===== src/rtl/resource_arbiter_q.sv =====
// Queued resource arbiter: eligible requesters enter a FIFO of IDs (lowest index
// first, one per edge) and receive a single registered one-hot grant in queue order.
module resource_arbiter_q #(
  parameter int NREQ   = 4,
  parameter int QDEPTH = 4,
  parameter int IDW    = $clog2(NREQ + 1),
  localparam int CW    = $clog2(QDEPTH + 1),
  localparam int PW    = $clog2(QDEPTH)
) (
  input  logic            clock_i,
  input  logic            reset_ni,
  input  logic [NREQ-1:0] request_i,
  output logic [NREQ-1:0] grant_o,
  output logic            busy_o,
  output logic [CW-1:0]   q_count_o,
  output logic            q_full_o,
  output logic            q_overflow_o
);

  localparam logic [1:0] IDLE   = 2'd0;
  localparam logic [1:0] ASSIGN = 2'd1;
  localparam logic [1:0] SERVE  = 2'd2;

  logic [1:0]      state_q, state_d;
  logic [NREQ-1:0] grant_q, grant_d;
  logic [CW-1:0]   count_q, count_d;
  logic [PW-1:0]   head_q, head_d;
  logic [PW-1:0]   tail_q, tail_d;
  logic            ovf_q, ovf_d;
  logic [IDW-1:0]  mem_q [QDEPTH];

  logic [NREQ-1:0][QDEPTH-1:0] slot_hit;
  logic [NREQ-1:0] in_queue;
  logic [NREQ-1:0] eligible;
  logic [NREQ-1:0] head_oh;
  logic [IDW-1:0]  head_id;
  logic [IDW-1:0]  enq_id;
  logic            any_elig;
  logic            head_req;
  logic            pop;
  logic            enq;
  logic            full;

  function automatic logic [PW-1:0] ptr_inc(input logic [PW-1:0] p);
    return (p == PW'(QDEPTH - 1)) ? '0 : p + PW'(1);
  endfunction

  // Popped slots are zeroed, so a plain ID match over all slots means "queued".
  for (genvar gi = 0; gi < NREQ; gi++) begin : g_req
    for (genvar gj = 0; gj < QDEPTH; gj++) begin : g_slot
      assign slot_hit[gi][gj] = (mem_q[gj] == IDW'(gi + 1));
    end
    assign in_queue[gi] = |slot_hit[gi];
  end

  assign eligible = request_i & ~grant_q & ~in_queue;
  assign head_id  = mem_q[head_q];
  assign full     = (count_q == CW'(QDEPTH));
  assign pop      = (state_q == ASSIGN);

  always_comb begin
    enq_id   = '0;
    any_elig = 1'b0;
    for (int i = NREQ - 1; i >= 0; i--) begin
      if (eligible[i]) begin
        any_elig = 1'b1;
        enq_id   = IDW'(i + 1);
      end
    end
  end

  always_comb begin
    head_oh = '0;
    for (int i = 0; i < NREQ; i++) begin
      head_oh[i] = (head_id == IDW'(i + 1));
    end
  end

  assign head_req = |(head_oh & request_i);
  // A pop frees the slot this edge, so a full queue can still accept.
  assign enq      = any_elig && (!full || pop);

  always_comb begin
    count_d = count_q + CW'(enq) - CW'(pop);
    head_d  = pop ? ptr_inc(head_q) : head_q;
    tail_d  = enq ? ptr_inc(tail_q) : tail_q;
    ovf_d   = ovf_q | (any_elig && full && !pop);
    grant_d = grant_q;
    state_d = state_q;
    case (state_q)
      IDLE: begin
        if (count_d != '0) state_d = ASSIGN;
      end
      ASSIGN: begin
        if (head_req) begin
          grant_d = head_oh;
          state_d = SERVE;
        end else begin
          state_d = (count_d != '0) ? ASSIGN : IDLE;
        end
      end
      SERVE: begin
        if (!(|(grant_q & request_i))) begin
          grant_d = '0;
          state_d = (count_d != '0) ? ASSIGN : IDLE;
        end
      end
      default: begin
        grant_d = '0;
        state_d = IDLE;
      end
    endcase
  end

  always_ff @(posedge clock_i) begin
    if (!reset_ni) begin
      state_q <= IDLE;
      grant_q <= '0;
      count_q <= '0;
      head_q  <= '0;
      tail_q  <= '0;
      ovf_q   <= 1'b0;
      for (int i = 0; i < QDEPTH; i++) mem_q[i] <= '0;
    end else begin
      state_q <= state_d;
      grant_q <= grant_d;
      count_q <= count_d;
      head_q  <= head_d;
      tail_q  <= tail_d;
      ovf_q   <= ovf_d;
      if (pop) mem_q[head_q] <= '0;
      // Placed after the clear so a full-queue pop+enqueue on one slot keeps the new ID.
      if (enq) mem_q[tail_q] <= enq_id;
    end
  end

  assign grant_o      = grant_q;
  assign busy_o       = |grant_q;
  assign q_count_o    = count_q;
  assign q_full_o     = full;
  assign q_overflow_o = ovf_q;

endmodule

===== config.mk =====
export PLATFORM = ihp-sg13g2
export DESIGN_NAME = resource_arbiter_q
export DESIGN_NICKNAME = d
export VERILOG_FILES = /design/src/rtl/resource_arbiter_q.sv
export SDC_FILE = /design/constraint.sdc
export NUM_CORES = 1
export LEC_CHECK = 0
export ABC_AREA = 1
export BUFFER_PORTS_ARGS = -buffer_cell sg13g2_buf_2
export CAP_MARGIN = 20
export CORE_UTILIZATION = 60
export DETAILED_ROUTE_END_ITERATION = 16
export GPL_TIMING_DRIVEN = 0
export PLACE_DENSITY = 0.82
export SLEW_MARGIN = 20
export SYNTH_ARGS = -nofsm -noshare
export SYNTH_HDL_FRONTEND = slang
export SYNTH_SLANG_ARGS = --single-unit
export TNS_END_PERCENT = 10

===== constraint.sdc =====
create_clock -name clock_i -period 3.3 [get_ports clock_i]
set_input_delay 0.495 -clock clock_i [delete_from_list [all_inputs] [get_ports clock_i]]
set_output_delay 0.495 -clock clock_i [all_outputs]
set_load 0.005 [all_outputs]

; Yosys cells after proc, flatten, opt, wreduce, memory -nomap -nowiden
; Memories as Yosys holds them, arrays and structs flattened. A register that Yosys moved wholly into a read port is not among the register bits.
; Index checks and enable logic that the tools add are counted.
[word_totals]
reg_bits = 14
mem_bits_rw = 12
inputBits = 6
mem_count = 1
[memory_table]
columns = name, words, width, rd, rd_ports_with_merged_regs, wr, line_no
row1 = mem_q, 4, 3, 5, 1, 4, 30  ; logic [IDW-1:0] mem_q [QDEPTH];
[op_classes]
add_sub_neg = 4
eq_ne = 28
n_mux = 33
bitwise = 8
reduce_logical = 19
[op_table]
columns = operator, n
row1 = $eq 3x2->1 const B, 10
row2 = $reduce_or 4->1, 7
row3 = $eq 3x3->1 const B, 6
row4 = $mux 2, 9
row5 = $mux 3, 6
row6 = $and 4x4->4, 4
row7 = $eq 3x1->1 const B, 5
row8 = $mux 1, 14
row9 = $pmux 4 s3, 1
row10 = $mux 4, 2
row11 = $not 4->4, 2
row12 = $eq 2x2->1 const B, 3
row13 = $ne 2x2->1 const B, 3
row14 = $pmux 2 s3, 1
row15 = $reduce_or 3->1, 2
row16 = $add 2x1->2 const B, 2
row17 = $add 3x1->3, 1
row18 = $logic_and 1x1->1, 3
row19 = $reduce_and 3->1, 1
row20 = $reduce_bool 3->1, 1
row21 = $sub 3x1->3, 1
row22 = $eq 2x1->1 const B, 1
row23 = $logic_not 1->1, 2
row24 = $logic_not 2->1, 1
row25 = other kinds (4), 4

; Longest topological paths before layout
; Gate-level depths: netlist of run 1.
[logic_depth]
depth_word = 15
mapped_depth = 15
mapped_depth_nobuf = 15

; Least setup slack after synthesis of run 1
; No wires, ideal clock.
[synth_path]
path_kind = input to register
from = input port request_i[0]
to = memory mem_q[1][0] (netlist name)
setup_time_ns = 0.123
arrival_time_ns = 1.379
t_required_ns = 3.177
setup_slack_ns = 1.798
cell_stages = 13
cell_sequence = inv_1 -> nor2_1 -> inv_1 -> nor3_2 -> nand2b_1 -> nand3_1 -> nand2_2 -> nor2_1 -> inv_1 -> nor3_2 -> nor2_1 -> o21ai_1 -> o21ai_1
[synth_lines]
columns = item, line_no
row1 = from (decl), 12  ; input logic [NREQ-1:0] request_i,
row2 = to (decl), 30

==> metrics.log, run 1 <==
[metrics] area added between synthesis and finish: 13.29%
[metrics] instance count after placement with tap cells included: ~280
[metrics] DRT iter0 DRCs: 122
[metrics] Endpoint, Worst Hold: q_overflow_o
[metrics] Skew-Pair Late Insertion Delay: 0.20 ns
[metrics] starting density of the core: 63.68%
[metrics] count leader, synth: sg13g2_nand2_1
[metrics] clock edge transition at the registers on the reported setup and hold paths: 0.05 ns
[metrics] routed length on Metal2: 2.806 mm
[metrics] Synth top area share: roughly 44%
[metrics] Hold Startpoint: q_overflow_o
[metrics] Max Buffers Root-to-Sink: 2
[metrics] via count: 1527
[metrics] area share of and/or/nand/nor cells after synthesis: approximately a third
[metrics] Row Count: 18
[metrics] post-synthesis cell area: 3099 µm²
[metrics] TritonCTS clock tree: built
[metrics] clk sink count: 28
[metrics] final standard cell count with taps included and fillers excluded: 281
[metrics] category of the worst setup path launch point: input pin
[metrics] worst vdd rail ir drop: 5.976 mV
[metrics] Synth top cells by count: sg13g2_nand2_1, sg13g2_inv_1, sg13g2_dfrbpq_1, sg13g2_nand3_1, sg13g2_o21ai_1
[metrics] Clock Root Buffer: sg13g2_buf_4
[metrics] instance count of the mapped netlist: approximately 230
[metrics] number of endpoints failing setup at the final stage: 0
[metrics] # Taps: 0
[metrics] number of unique standard cell types used by synthesis: 26
[metrics] ratio of final minimum period to clock period: 47.85%
[metrics] Core Box Area: around 5000 µm²
[metrics] parity-gate share of the synthesized area counting xor and xnor cells: approximately 1.4%
[metrics] DR WL Metal3: approximately 2.2 mm
[metrics] result of the run: finished clean
[metrics] Worst R2R Setup Slack: 1.83 ns
[metrics] number of gates resized after CTS: 0
[metrics] GRT Total Usage: under 10%
[metrics] Hold Fails Final Rpt: 0
[metrics] Leak Pwr: between 0.09 and 0.1 µW
[metrics] Detail Route Antenna Nets: 0
[metrics] number of cells traversed by the worst register-to-register path: 14
[metrics] top routing layer in use: Metal4
[metrics] hold buffers post-CTS: 0
[metrics] number of nets in the final layout: about 290
[metrics] number of pins with negative max-slew slack in the final report: 0
[metrics] number of buffers inserted to repair setup after CTS: 0
[metrics] largest area contributor in the netlist: sg13g2_dfrbpq_1
[metrics] first drt pass iteration count: 4
[metrics] Tightest Pin Transition: between 0.3 and 0.4 ns
[metrics] routed len/inst: 18.28 µm
[metrics] beginning of the worst register-to-register path: mem_q[3][0]
[metrics] count of inserted antenna diode cells: 0
[metrics] Slew Limit Headroom: 84.65%
[metrics] HP Class: reg -> reg
[metrics] max capacitance violation total: 0
[metrics] dominant cells by area after synthesis: sg13g2_dfrbpq_1, sg13g2_nand2_1, sg13g2_nand3_1
[metrics] time the worst path needs with I/O delays and setup: between 1.5 and 2 ns
[metrics] die width: 106.9 µm
[metrics] io pins: 16
[metrics] number of buffers added on ports: 15
[metrics] flip-flop and latch count after synthesis: 28
[metrics] Seq/Total Area, Yosys: 44.26%
[metrics] number of synthesis warnings: 1
[metrics] main combinational cell family by area after synthesis: simple AND/OR/NAND/NOR gates
[metrics] drc violations: 0
[metrics] average cell area after synthesis: 13.30 µm²
[metrics] compound-cell area share of the yosys netlist: 11.30%
[metrics] end of the worst register-to-register path: state_q[0]
[metrics] total negative slack: 0 ns
[metrics] final setup skew: around 0.0053 ns
[metrics] Setup Crit Path Kind: in -> reg
[metrics] antenna violations before repair: 0
[metrics] area taken by flip-flops and latches: 1372 µm²
[metrics] CTS H-tree depth: 2
[metrics] unrepaired setup endpoints after global routing: no
[metrics] area taken by multi-input logic gates: 1468 µm²
[metrics] total die area: 11420 µm²
[metrics] cts bufs inserted: 5
[metrics] GP Congestion: 0.4744
[metrics] Min-Delay Path Depth: 2
[metrics] share of cells above drive strength 1: 16.37%
[metrics] power density over cell area: 287.3 nW/µm²
[metrics] sum of net half-perimeters after detailed placement: 4.146 mm
[metrics] first-pass GRT wire length: 8.517 mm
[metrics] maximum fanout along the worst path: 4
[metrics] Worst Path Required: 3.38 ns
[metrics] total congestion overflow after global routing: 0
[metrics] final wirelength: 5.138 mm
[metrics] vias in the first global route: 1546
[metrics] FILL cells: 243
[metrics] maximum number of pins on one net before global-route repair: 9
[metrics] Worst setup EP type: register
[metrics] max-fanout violation count: 0
[metrics] predominant post-synthesis flop cell: sg13g2_dfrbpq_1
[metrics] vertical die dimension: between 100 and 150 µm
[metrics] arrival time at the worst endpoint: roughly 1.7 ns
[metrics] Detail Route Metal4 WL: 120 µm
[metrics] via density per instance: 5.434
[metrics] mux cell area share after synthesis: 0%
[metrics] timing-limited maximum frequency: 0.6333 GHz
-- final cells by class --
class / instances / area share (%)
Multi-Input combinational cell: 162 / 41.81
Inverter: 41 / 6.977
Clock buffer: 5 / 2.067
Buffer: 1 / 0.2067
Sequential cell: 28 / 39.07
Tie cell: 28 / 5.788
Timing Repair Buffer: 16 / 4.083
-- worst max-delay path by stage --
stage / from / end / slack [ns] / cells after the start
global placement: request_i[1] / mem_q[2][2] / 1.52 / 13
floorplan: request_i[0] / mem_q[1][0] / 1.80 / 13
detailed placement: request_i[1] / mem_q[2][0] / 1.51 / 13
finish: request_i[0] / mem_q[2][0] / 1.72 / 14
global route: request_i[0] / mem_q[2][0] / 1.57 / 14
CTS: request_i[0] / mem_q[2][0] / 1.72 / 14
-- layout by cell type, fill, tap and decap left out, types with 2 or more instances in the layout --
master            n
sg13g2_inv_1     31
sg13g2_o21ai_1   21
sg13g2_nand2_2    4
sg13g2_nor3_2     5
sg13g2_nand2b_1   3
sg13g2_a22oi_1    2
sg13g2_nand3b_1   3
sg13g2_buf_2     15
sg13g2_a21oi_1   12
sg13g2_nor2_1    20
sg13g2_inv_2      9
sg13g2_xnor2_1    3
sg13g2_nor3_1    11
sg13g2_dfrbpq_1  28
sg13g2_buf_1      2
sg13g2_nor2b_1    2
sg13g2_nand2_1   38
sg13g2_nand3_1   27
sg13g2_tiehi     28
sg13g2_buf_4      5
sg13g2_nor2b_2    2
sg13g2_nor2_2     4
-- metrics by stage --
stage               hold slack (ns)  worst slack [ns]  area, µm²  utilization [%]  power [µW]
CTS                          0.3063             1.723       3511            72.15        1011
finish                       0.2996             1.721       3511            72.15        1009
global route                 0.3347             1.572       3511            72.15        1070
global placement             0.2831             1.521       3431            70.51       879.1
floorplan                    0.2822             1.798       3295                -       811.6
detailed placement           0.2844             1.509       3438            70.66       885.5
-- worst max-delay path: stages --
cell and delay [ns]:
sg13g2_buf_2 0.07, sg13g2_inv_1 0.03, sg13g2_nor2_1 0.06, sg13g2_inv_1 0.05
sg13g2_nor3_2 0.09, sg13g2_nand2b_1 0.10, sg13g2_nand3_1 0.13, sg13g2_nand2_2 0.09
sg13g2_nor2_1 0.09, sg13g2_inv_1 0.07, sg13g2_nor3_2 0.14, sg13g2_nor2_1 0.06
sg13g2_o21ai_1 0.09, sg13g2_o21ai_1 0.09
-- state kept, by name, indices dropped and copies added, names as in the netlist, named ones only --
register	count
mem_q	12
head_q	2
grant_o	4
tail_q	2
q_overflow_o	1
q_count_o	3
state_q	2
-- logic make-up after synthesis --
kind of cell | after synthesis
xor gates and xnor gates | 3
AOI/OAI and AO/OA | 37
buffers and inverters | 42
and+or+nand+nor | 122
DFF | 28
other | 1
-- metal layers --
metal / global-route usage, % / up-vias
Metal1: - / 851
Metal2: 16.87 / 644
Metal3: 11.01 / 32
Metal4: 0.2998 / 0
Metal5: 0 / -
-- power breakdown --
part | internal [µW] | switching [µW]
sequential | 547 | 41.8
clock | 56.1 | 70.1
combinational | 110 | 183
total | 713 | 295
Power figures use the tool's default switching activity.
==> run 2, diff against run 1 <==
Settings changed: CORE_UTILIZATION 60 to 59, PLACE_DENSITY 0.82 to 0.81.
Clock period 3.3 ns to 1.6 ns, I/O delays scaled along.
==> metrics.log, run 2 (same netlist as run 1, synthesis figures left out) <==
[metrics] ratio of final minimum period to clock period: 91.06%
[metrics] total congestion overflow after global routing: 0 (unchanged)
[metrics] vertical die dimension: 107.5 µm (was 106.9 µm)
[metrics] starting density of the core: 63.26% (was 63.68%)
[metrics] register with the most flip-flops: mem_q (unchanged)
[metrics] DRT iter0 DRCs: 65 (was 122)
[metrics] Worst setup EP type: register (unchanged)
[metrics] Core Util, Final: 72.59% (was 72.15%)
[metrics] area after detailed placement: 3438 µm² (unchanged)
[metrics] number of nets in the final layout: 293 (was 289)
[metrics] CTS H-tree depth: 2 (unchanged)
[metrics] final wirelength: 5.149 mm (was 5.138 mm)
[metrics] final setup skew: 0.007158 ns (was 0.005295 ns)
[metrics] number of endpoints failing setup at the final stage: 0 (unchanged)
[metrics] Slew Limit Headroom: 85.74% (was 84.65%)
[metrics] HP Class: in -> reg (was reg -> reg)
[metrics] Hold Fails Final Rpt: 0 (unchanged)
[metrics] drc violations: 0 (unchanged)
[metrics] # Taps: 0 (unchanged)
[metrics] GP Congestion: 0.4730 (was 0.4744)
[metrics] Worst Path Required: 1.68 ns (was 3.38 ns)
[metrics] Leak Pwr: 0.09559 µW (was 0.09759 µW)
[metrics] vias in the first global route: 1519 (was 1546)
[metrics] Tightest Pin Transition: 0.3575 ns (was 0.3849 ns)
[metrics] GRT Total Usage: 6.738% (was 6.863%)
[metrics] unrepaired setup endpoints after global routing: yes (was no)
[metrics] Row Count: 18 (unchanged)
[metrics] result of the run: finished clean (unchanged)
[metrics] routed length on Metal2: 2.765 mm (was 2.806 mm)
[metrics] arrival time at the worst endpoint: 1.53 ns (was 1.66 ns)
[metrics] via count: 1520 (was 1527)
[metrics] max capacitance violation total: 0 (unchanged)
[metrics] hold buffers post-CTS: 0 (unchanged)
[metrics] power consumption: 2098 µW (was 1009 µW)
[metrics] max-fanout violation count: 0 (unchanged)
[metrics] maximum number of pins on one net before global-route repair: 9 (unchanged)
[metrics] die width: 107.5 µm (was 106.9 µm)
[metrics] number of pins with negative max-slew slack in the final report: 0 (unchanged)
[metrics] time the worst path needs with I/O delays and setup: 1.457 ns
[metrics] category of the worst setup path launch point: register (was input pin)
[metrics] final hold slack: 0.2646 ns (was 0.2996 ns)
[metrics] commonest non-fill, non-tap cells in the layout: sg13g2_nand2_1, sg13g2_inv_1, sg13g2_tiehi (was sg13g2_nand2_1, sg13g2_inv_1, sg13g2_dfrbpq_1, sg13g2_tiehi, sg13g2_nand3_1)
[metrics] commonest non-fill, non-tap cell in the layout: sg13g2_nand2_1 (unchanged)
[metrics] timing-limited maximum frequency: between 0.6 and 0.7 GHz
[metrics] sum of net half-perimeters after detailed placement: 4.093 mm (was 4.146 mm)
[metrics] final standard cell count with taps included and fillers excluded: 285 (was 281)
[metrics] worst vdd rail ir drop: 12.13 mV (was 5.976 mV)
[metrics] max reg flops: 12 (unchanged)
[metrics] most frequent cell on the critical path: sg13g2_nand3_1
[metrics] number of buffers added on ports: 15 (unchanged)
[metrics] cts bufs inserted: 5 (unchanged)
[metrics] via density per instance: 5.333 (was 5.434)
[metrics] share of cells above drive strength 1: 17.19% (was 16.37%)
[metrics] Detail Route Antenna Nets: 0 (unchanged)
[metrics] first-pass GRT wire length: 8.474 mm (was 8.517 mm)
[metrics] Max Buffers Root-to-Sink: 2 (unchanged)
[metrics] io pins: 16 (unchanged)
[metrics] cells along the critical path: inv_2 -> nand3_1 -> nand3_1 -> nor2b_2 -> nor2_2 -> nand3_1 -> buf_4 -> nand2_2 -> nor2_1 -> inv_1 -> nor3_2 -> nor2_1 -> o21ai_1 -> o21ai_1 (was buf_2 -> inv_1 -> nor2_1 -> inv_1 -> nor3_2 -> nand2b_1 -> nand3_1 -> nand2_2 -> nor2_1 -> inv_1 -> nor3_2 -> nor2_1 -> o21ai_1 -> o21ai_1)
[metrics] routed len/inst: 18.07 µm (was 18.28 µm)
[metrics] Skew-Pair Late Insertion Delay: 0.20 ns (about the same)
[metrics] TritonCTS clock tree: built (unchanged)
[metrics] total die area: 11550 µm² (was 11420 µm²)
[metrics] Clock Root Buffer: sg13g2_buf_4 (unchanged)
[metrics] Largest stage delay, worst path: 0.23 ns (was 0.14 ns)
[metrics] clock edge transition at the registers on the reported setup and hold paths: 0.04 ns (was 0.05 ns)
[metrics] antenna violations before repair: 0 (unchanged)
[metrics] area added between synthesis and finish: 14.75% (was 13.29%)
[metrics] DR WL Metal3: 2.216 mm (was 2.211 mm)
[metrics] post-layout instance area: 3556 µm² (was 3511 µm²)
[metrics] clk sink count: 28 (unchanged)
[metrics] Detail Route Metal4 WL: 166 µm (was 120 µm)
[metrics] Core Box Area: 4899 µm² (was 4866 µm²)
[metrics] first drt pass iteration count: 4 (unchanged)
[metrics] FILL cells: 264 (was 243)
[metrics] instance count after placement with tap cells included: 276 (unchanged)
[metrics] Setup Crit Path Kind: reg -> reg (was in -> reg)
[metrics] CP max-delay cell: sg13g2_dfrbpq_1 (was sg13g2_nor3_2)
[metrics] maximum fanout along the worst path: 4 (unchanged)
[metrics] power density over cell area: 589.9 nW/µm² (was 287.3 nW/µm²)
[metrics] count of inserted antenna diode cells: 0 (unchanged)
[metrics] Worst R2R Setup Slack: 0.14 ns (was 1.83 ns)
run 2: area by class of cell:
class / count / area [µm²] / area share (%)
Buffer: 1 / 7.258 / 0.2041
Clock buffer: 5 / 72.58 / 2.041
Inverter: 41 / 244.9 / 6.888
Multi-Input combinational cell: 162 / 1475 / 41.48
Sequential cell: 28 / 1374 / 38.62
Tie cell: 28 / 203.2 / 5.714
Timing Repair Buffer: 20 / 179.6 / 5.051
run 2: worst paths after layout:
| check | startpoint | to | depth (start not counted) |
|---|---|---|---|
| min | reset_ni | tail_q[0] | 3 |
| min reg2reg | q_overflow_o | q_overflow_o | 2 |
| max | mem_q[3][0] | mem_q[1][0] | 14 |
| max reg2reg | mem_q[3][0] | mem_q[1][0] | 14 |
run 2: through the flow:
stage	setup TNS, ns	setup slack, ns
finish	0	0.1430
detailed placement	0	0.07372
CTS	0	0.09119
floorplan	0	0.3332
global route	-0.02078	-0.01516
global placement	0	0.07701
run 2: power by group:
| group | total [µW] | switching [µW] | internal [µW] |
|---|---|---|---|
| clock network | 259 | 143 | 116 |
| registers | 1220 | 86.4 | 1130 |
| logic | 623 | 382 | 240 |
run 2: timing repair:
| action | in CTS | in global routing |
|---|---|---|
| endpoints found under the setup margin | 0 | 10 |
| setup buffers | 0 | 4 |
| gates resized for setup | 0 | 2 |
| hold endpoints to repair | 0 | 0 |
run 2: routing by layer:
metal / vias to the layer above / GRT usage (%) / share of wire [%]
Metal1: 858 / - / -
Metal2: 631 / 17.55 / 54
Metal3: 31 / 10.09 / 43
Metal4: 0 / 0.2555 / 3.2
Metal5: - / 0 / 0
run 2: worst max-delay path: cells and delay by family, from the launching register on:
family | cells | cell delay, ns
AOI/OAI and AO/OA | 2 | 0.17
buffers and inverters | 3 | 0.23
DFF | 1 | 0.23
and+or+nand+nor | 9 | 0.69
==> run 3, diff against run 2 <==
Settings changed: ABC_AREA 1 to 0, CORE_UTILIZATION 59 to 60, PLACE_DENSITY 0.81 to 0.82.
==> metrics.log, run 3 <==
[metrics] result of the run: finished clean (unchanged)
[metrics] arrival time at the worst endpoint: 1.55 ns (was 1.53 ns)
[metrics] clock group share of total power: 10.1% (was 12.3%)
[metrics] die width: 108.7 µm (was 107.5 µm)
[metrics] logic gate share of total power: 36.7% (was 29.7%)
[metrics] CTS H-tree depth: 2 (unchanged)
[metrics] post-synthesis cell area: 3262 µm² (was 3099 µm²)
[metrics] max reg flops: 12 (unchanged)
[metrics] fraction of power spent switching nets: 28.64% (was 29.15%)
[metrics] Min-Delay Path Depth: 3 (unchanged)
[metrics] HP Class: in -> reg (unchanged)
[metrics] total die area: 11820 µm² (was 11550 µm²)
[metrics] cts bufs inserted: 5 (unchanged)
[metrics] post-layout instance area: 3783 µm² (was 3556 µm²)
[metrics] Worst setup EP type: register (unchanged)
[metrics] Detail Route Antenna Nets: 0 (unchanged)
[metrics] hold buffers post-CTS: 0 (unchanged)
[metrics] via count: 1575 (was 1520)
[metrics] timing-limited maximum frequency: 0.6802 GHz (was 0.6864 GHz)
[metrics] GRT Total Usage: 6.518% (was 6.738%)
[metrics] first-pass GRT wire length: 8.899 mm (was 8.474 mm)
[metrics] routed len/inst: 20.86 µm (was 18.07 µm)
[metrics] flip-flop and latch count after synthesis: 28 (unchanged)
[metrics] P_sw: 723.0 µW (was 611.6 µW)
[metrics] # Taps: 0 (unchanged)
[metrics] final hold slack: 0.2393 ns (was 0.2646 ns)
[metrics] drc violations: 0 (unchanged)
[metrics] max capacitance violation total: 0 (unchanged)
[metrics] vias in the first global route: 1541 (was 1519)
[metrics] Core Box Area: 5274 µm² (was 4899 µm²)
[metrics] Seq/Total Area, Yosys: 42.05% (was 44.26%)
[metrics] instance count of the mapped netlist: 207 (was 233)
[metrics] number of cells traversed by the worst register-to-register path: 9 (was 14)
[metrics] number of unique standard cell types used by synthesis: 32 (was 26)
[metrics] maximum number of pins on one net before global-route repair: 9 (unchanged)
[metrics] GRT Metal2 Usage: 15.89% (was 17.55%)
[metrics] dominant cells by area after synthesis: sg13g2_dfrbpq_1, sg13g2_mux2_1, sg13g2_nor2_1 (was sg13g2_dfrbpq_1, sg13g2_nand2_1, sg13g2_nand3_1)
[metrics] Internal Pwr Total: 1802 µW (was 1486 µW)
[metrics] gr busiest metal: Metal2 (unchanged)
[metrics] Worst Path Required: 1.68 ns (about the same)
[metrics] commonest non-fill, non-tap cells in the layout: sg13g2_tiehi, sg13g2_nor2_1, sg13g2_nand2_1, sg13g2_dfrbpq_1, sg13g2_buf_2 (was sg13g2_nand2_1, sg13g2_inv_1, sg13g2_tiehi)
[metrics] area after detailed placement: 3631 µm² (was 3438 µm²)
[metrics] io pins: 16 (unchanged)
[metrics] Leak Pwr: 0.1104 µW (was 0.09559 µW)
[metrics] commonest non-fill, non-tap cell in the layout: sg13g2_tiehi (was sg13g2_nand2_1)
[metrics] via density per instance: 5.966 (was 5.333)
[metrics] count leader, synth: sg13g2_dfrbpq_1 (was sg13g2_nand2_1)
[metrics] ratio of final minimum period to clock period: 91.89% (was 91.06%)
[metrics] Row Count: 19 (was 18)
[metrics] final setup skew: 0.004113 ns (was 0.007158 ns)
[metrics] vertical die dimension: 108.7 µm (was 107.5 µm)
[metrics] Clock Root Buffer: sg13g2_buf_4 (unchanged)
[metrics] number of nets in the final layout: 272 (was 293)
[metrics] sequential cell fraction of total power: 53.2% (was 58.0%)
[metrics] Synth top area share: 42.05% (was 44.26%)
[metrics] power density over cell area: 667.4 nW/µm² (was 589.9 nW/µm²)
[metrics] starting density of the core: 61.85% (was 63.26%)
[metrics] FILL cells: 256 (was 264)
[metrics] Setup Crit Path Kind: reg -> reg (unchanged)
[metrics] Hold Fails Final Rpt: 0 (unchanged)
[metrics] number of synthesis warnings: 1 (unchanged)
[metrics] worst vdd rail ir drop: 4.977 mV (was 12.13 mV)
[metrics] category of the worst setup path launch point: register (unchanged)
[metrics] final wirelength: 5.506 mm (was 5.149 mm)
[metrics] Max Buffers Root-to-Sink: 2 (unchanged)
[metrics] Synth top cells by count: sg13g2_dfrbpq_1, sg13g2_nor2_1, sg13g2_nand2_1, sg13g2_nor3_1, sg13g2_mux2_1 (was sg13g2_nand2_1, sg13g2_inv_1, sg13g2_dfrbpq_1, sg13g2_nand3_1, sg13g2_o21ai_1)
[metrics] largest area contributor in the netlist: sg13g2_dfrbpq_1 (unchanged)
[metrics] area added between synthesis and finish: 15.96% (was 14.75%)
[metrics] count of inserted antenna diode cells: 0 (unchanged)
[metrics] TritonCTS clock tree: built (unchanged)
[metrics] time the worst path needs with I/O delays and setup: 1.470 ns (was 1.457 ns)
[metrics] number of endpoints failing setup at the final stage: 0 (unchanged)
[metrics] first drt pass iteration count: 4 (unchanged)
[metrics] Metal4 usage: 0% (was 0.2555%)
[metrics] sum of net half-perimeters after detailed placement: 4.313 mm (was 4.093 mm)
[metrics] maximum fanout along the worst path: 6 (was 4)
[metrics] DRT iter0 DRCs: 93 (was 65)
[metrics] predominant post-synthesis flop cell: sg13g2_dfrbpq_1 (unchanged)
[metrics] share of cells above drive strength 1: 15.91% (was 17.19%)
[metrics] Skew-Pair Late Insertion Delay: 0.19 ns (was 0.20 ns)
[metrics] global routing usage on Metal3: 10.83% (was 10.09%)
[metrics] max-fanout violation count: 0 (unchanged)
[metrics] Tightest Pin Transition: 0.2498 ns (was 0.3575 ns)
[metrics] average cell area after synthesis: 15.76 µm² (was 13.30 µm²)
[metrics] total congestion overflow after global routing: 0 (unchanged)
[metrics] number of buffers added on ports: 15 (unchanged)
[metrics] number of pins with negative max-slew slack in the final report: 0 (unchanged)
[metrics] total negative slack: 0 ns (unchanged)
[metrics] clk sink count: 28 (unchanged)
[metrics] clock edge transition at the registers on the reported setup and hold paths: 0.04 ns (about the same)
[metrics] Slew Limit Headroom: 90.04% (was 85.74%)
[metrics] antenna violations before repair: 0 (unchanged)
[metrics] register with the most flip-flops: mem_q (unchanged)
[metrics] GP Congestion: 0.4980 (was 0.4730)
[run 3: changes by cell type after synthesis, moves of 9 or more]
| cell | previous run | this run |
|---|---|---|
| sg13g2_inv_1 | 31 | 13 |
| sg13g2_inv_2 | 9 | 0 |
| sg13g2_mux2_1 | 0 | 14 |
| sg13g2_nand2_1 | 38 | 20 |
| sg13g2_nand3_1 | 27 | 7 |
| sg13g2_o21ai_1 | 21 | 5 |
[run 3: final timing paths]
check                from            to  slack, ns
max           mem_q[3][2]   mem_q[3][2]       0.13
min          request_i[2]    grant_o[2]       0.24
max reg2reg   mem_q[3][2]   mem_q[3][2]       0.13
min reg2reg  q_overflow_o  q_overflow_o       0.31
[run 3: stage by stage]
stage / std cells / util [%] / setup WS (ns) / total power (µW)
floorplan: 234 / - / 0.1538 / 2006
global placement: 249 / 68.15 / -0.2066 / 2198
detailed placement: 254 / 68.83 / -0.2061 / 2230
CTS: 261 / 70.76 / 0.01996 / 2499
global route: 264 / 71.72 / -0.01504 / 2667
finish: 264 / 71.72 / 0.1298 / 2525
[run 3: timing repair]
action | 4_1_cts | 5_1_grt
setup buffers | 2 | 3
resized for setup | 1 | 8
pin swaps | 2 | 4
setup endpoints to repair | 18 | 15
hold endpoints to repair | 0 | 0
[run 3: cells by family (layout without fill, tap and decap cells)]
group	Yosys count	after routing	share of synthesized area [%]
flops	28	28	42.05
compound gates	27	27	8.728
mux	20	20	13.13
buf+inv	17	47	3.560
simple gates	111	111	30.98
other cells	1	28	0.2225
xor+xnor	3	3	1.335
[run 3: layout make-up]
cell class                      instances  area [µm²]  share of cell area, %
Multi-Input combinational cell        161        1778                  47.00
Tie cell                               28       203.2                  5.372
Clock buffer                            5       72.58                  1.918
Buffer                                  4       45.36                  1.199
Inverter                               13       70.76                  1.871
Sequential cell                        28        1386                  36.64
Timing Repair Buffer                   25       226.8                  5.995
[run 3: routing by layer]
metal / share of wire (%) / up-vias / wire [µm]
Metal5: 0 / - / 0
Metal4: 1.3 / 0 / 72
Metal2: 51 / 723 / 2827
Metal3: 47 / 15 / 2607
Metal1: - / 837 / -
[run 3: power groups by stage]
stage                     Clock [µW]  Sequential (µW)  Combinational [µW]
final                            254             1340                 927
after global routing             292             1360                1010
after CTS                        265             1330                 905
after detailed placement           0             1340                 887
after global placement             0             1350                 851
after floorplan                    0             1310                 695
[run 3: worst max-delay path, stage by stage, from the launching register on]
cell and delay [ns]:
sg13g2_dfrbpq_1 0.23, sg13g2_nand3b_1 0.12, sg13g2_and4_2 0.12, sg13g2_or3_1 0.15, sg13g2_a221oi_1 0.12, sg13g2_buf_2 0.15, sg13g2_a22oi_1 0.14, sg13g2_nand3_1 0.07
sg13g2_buf_4 0.11, sg13g2_mux2_1 0.15
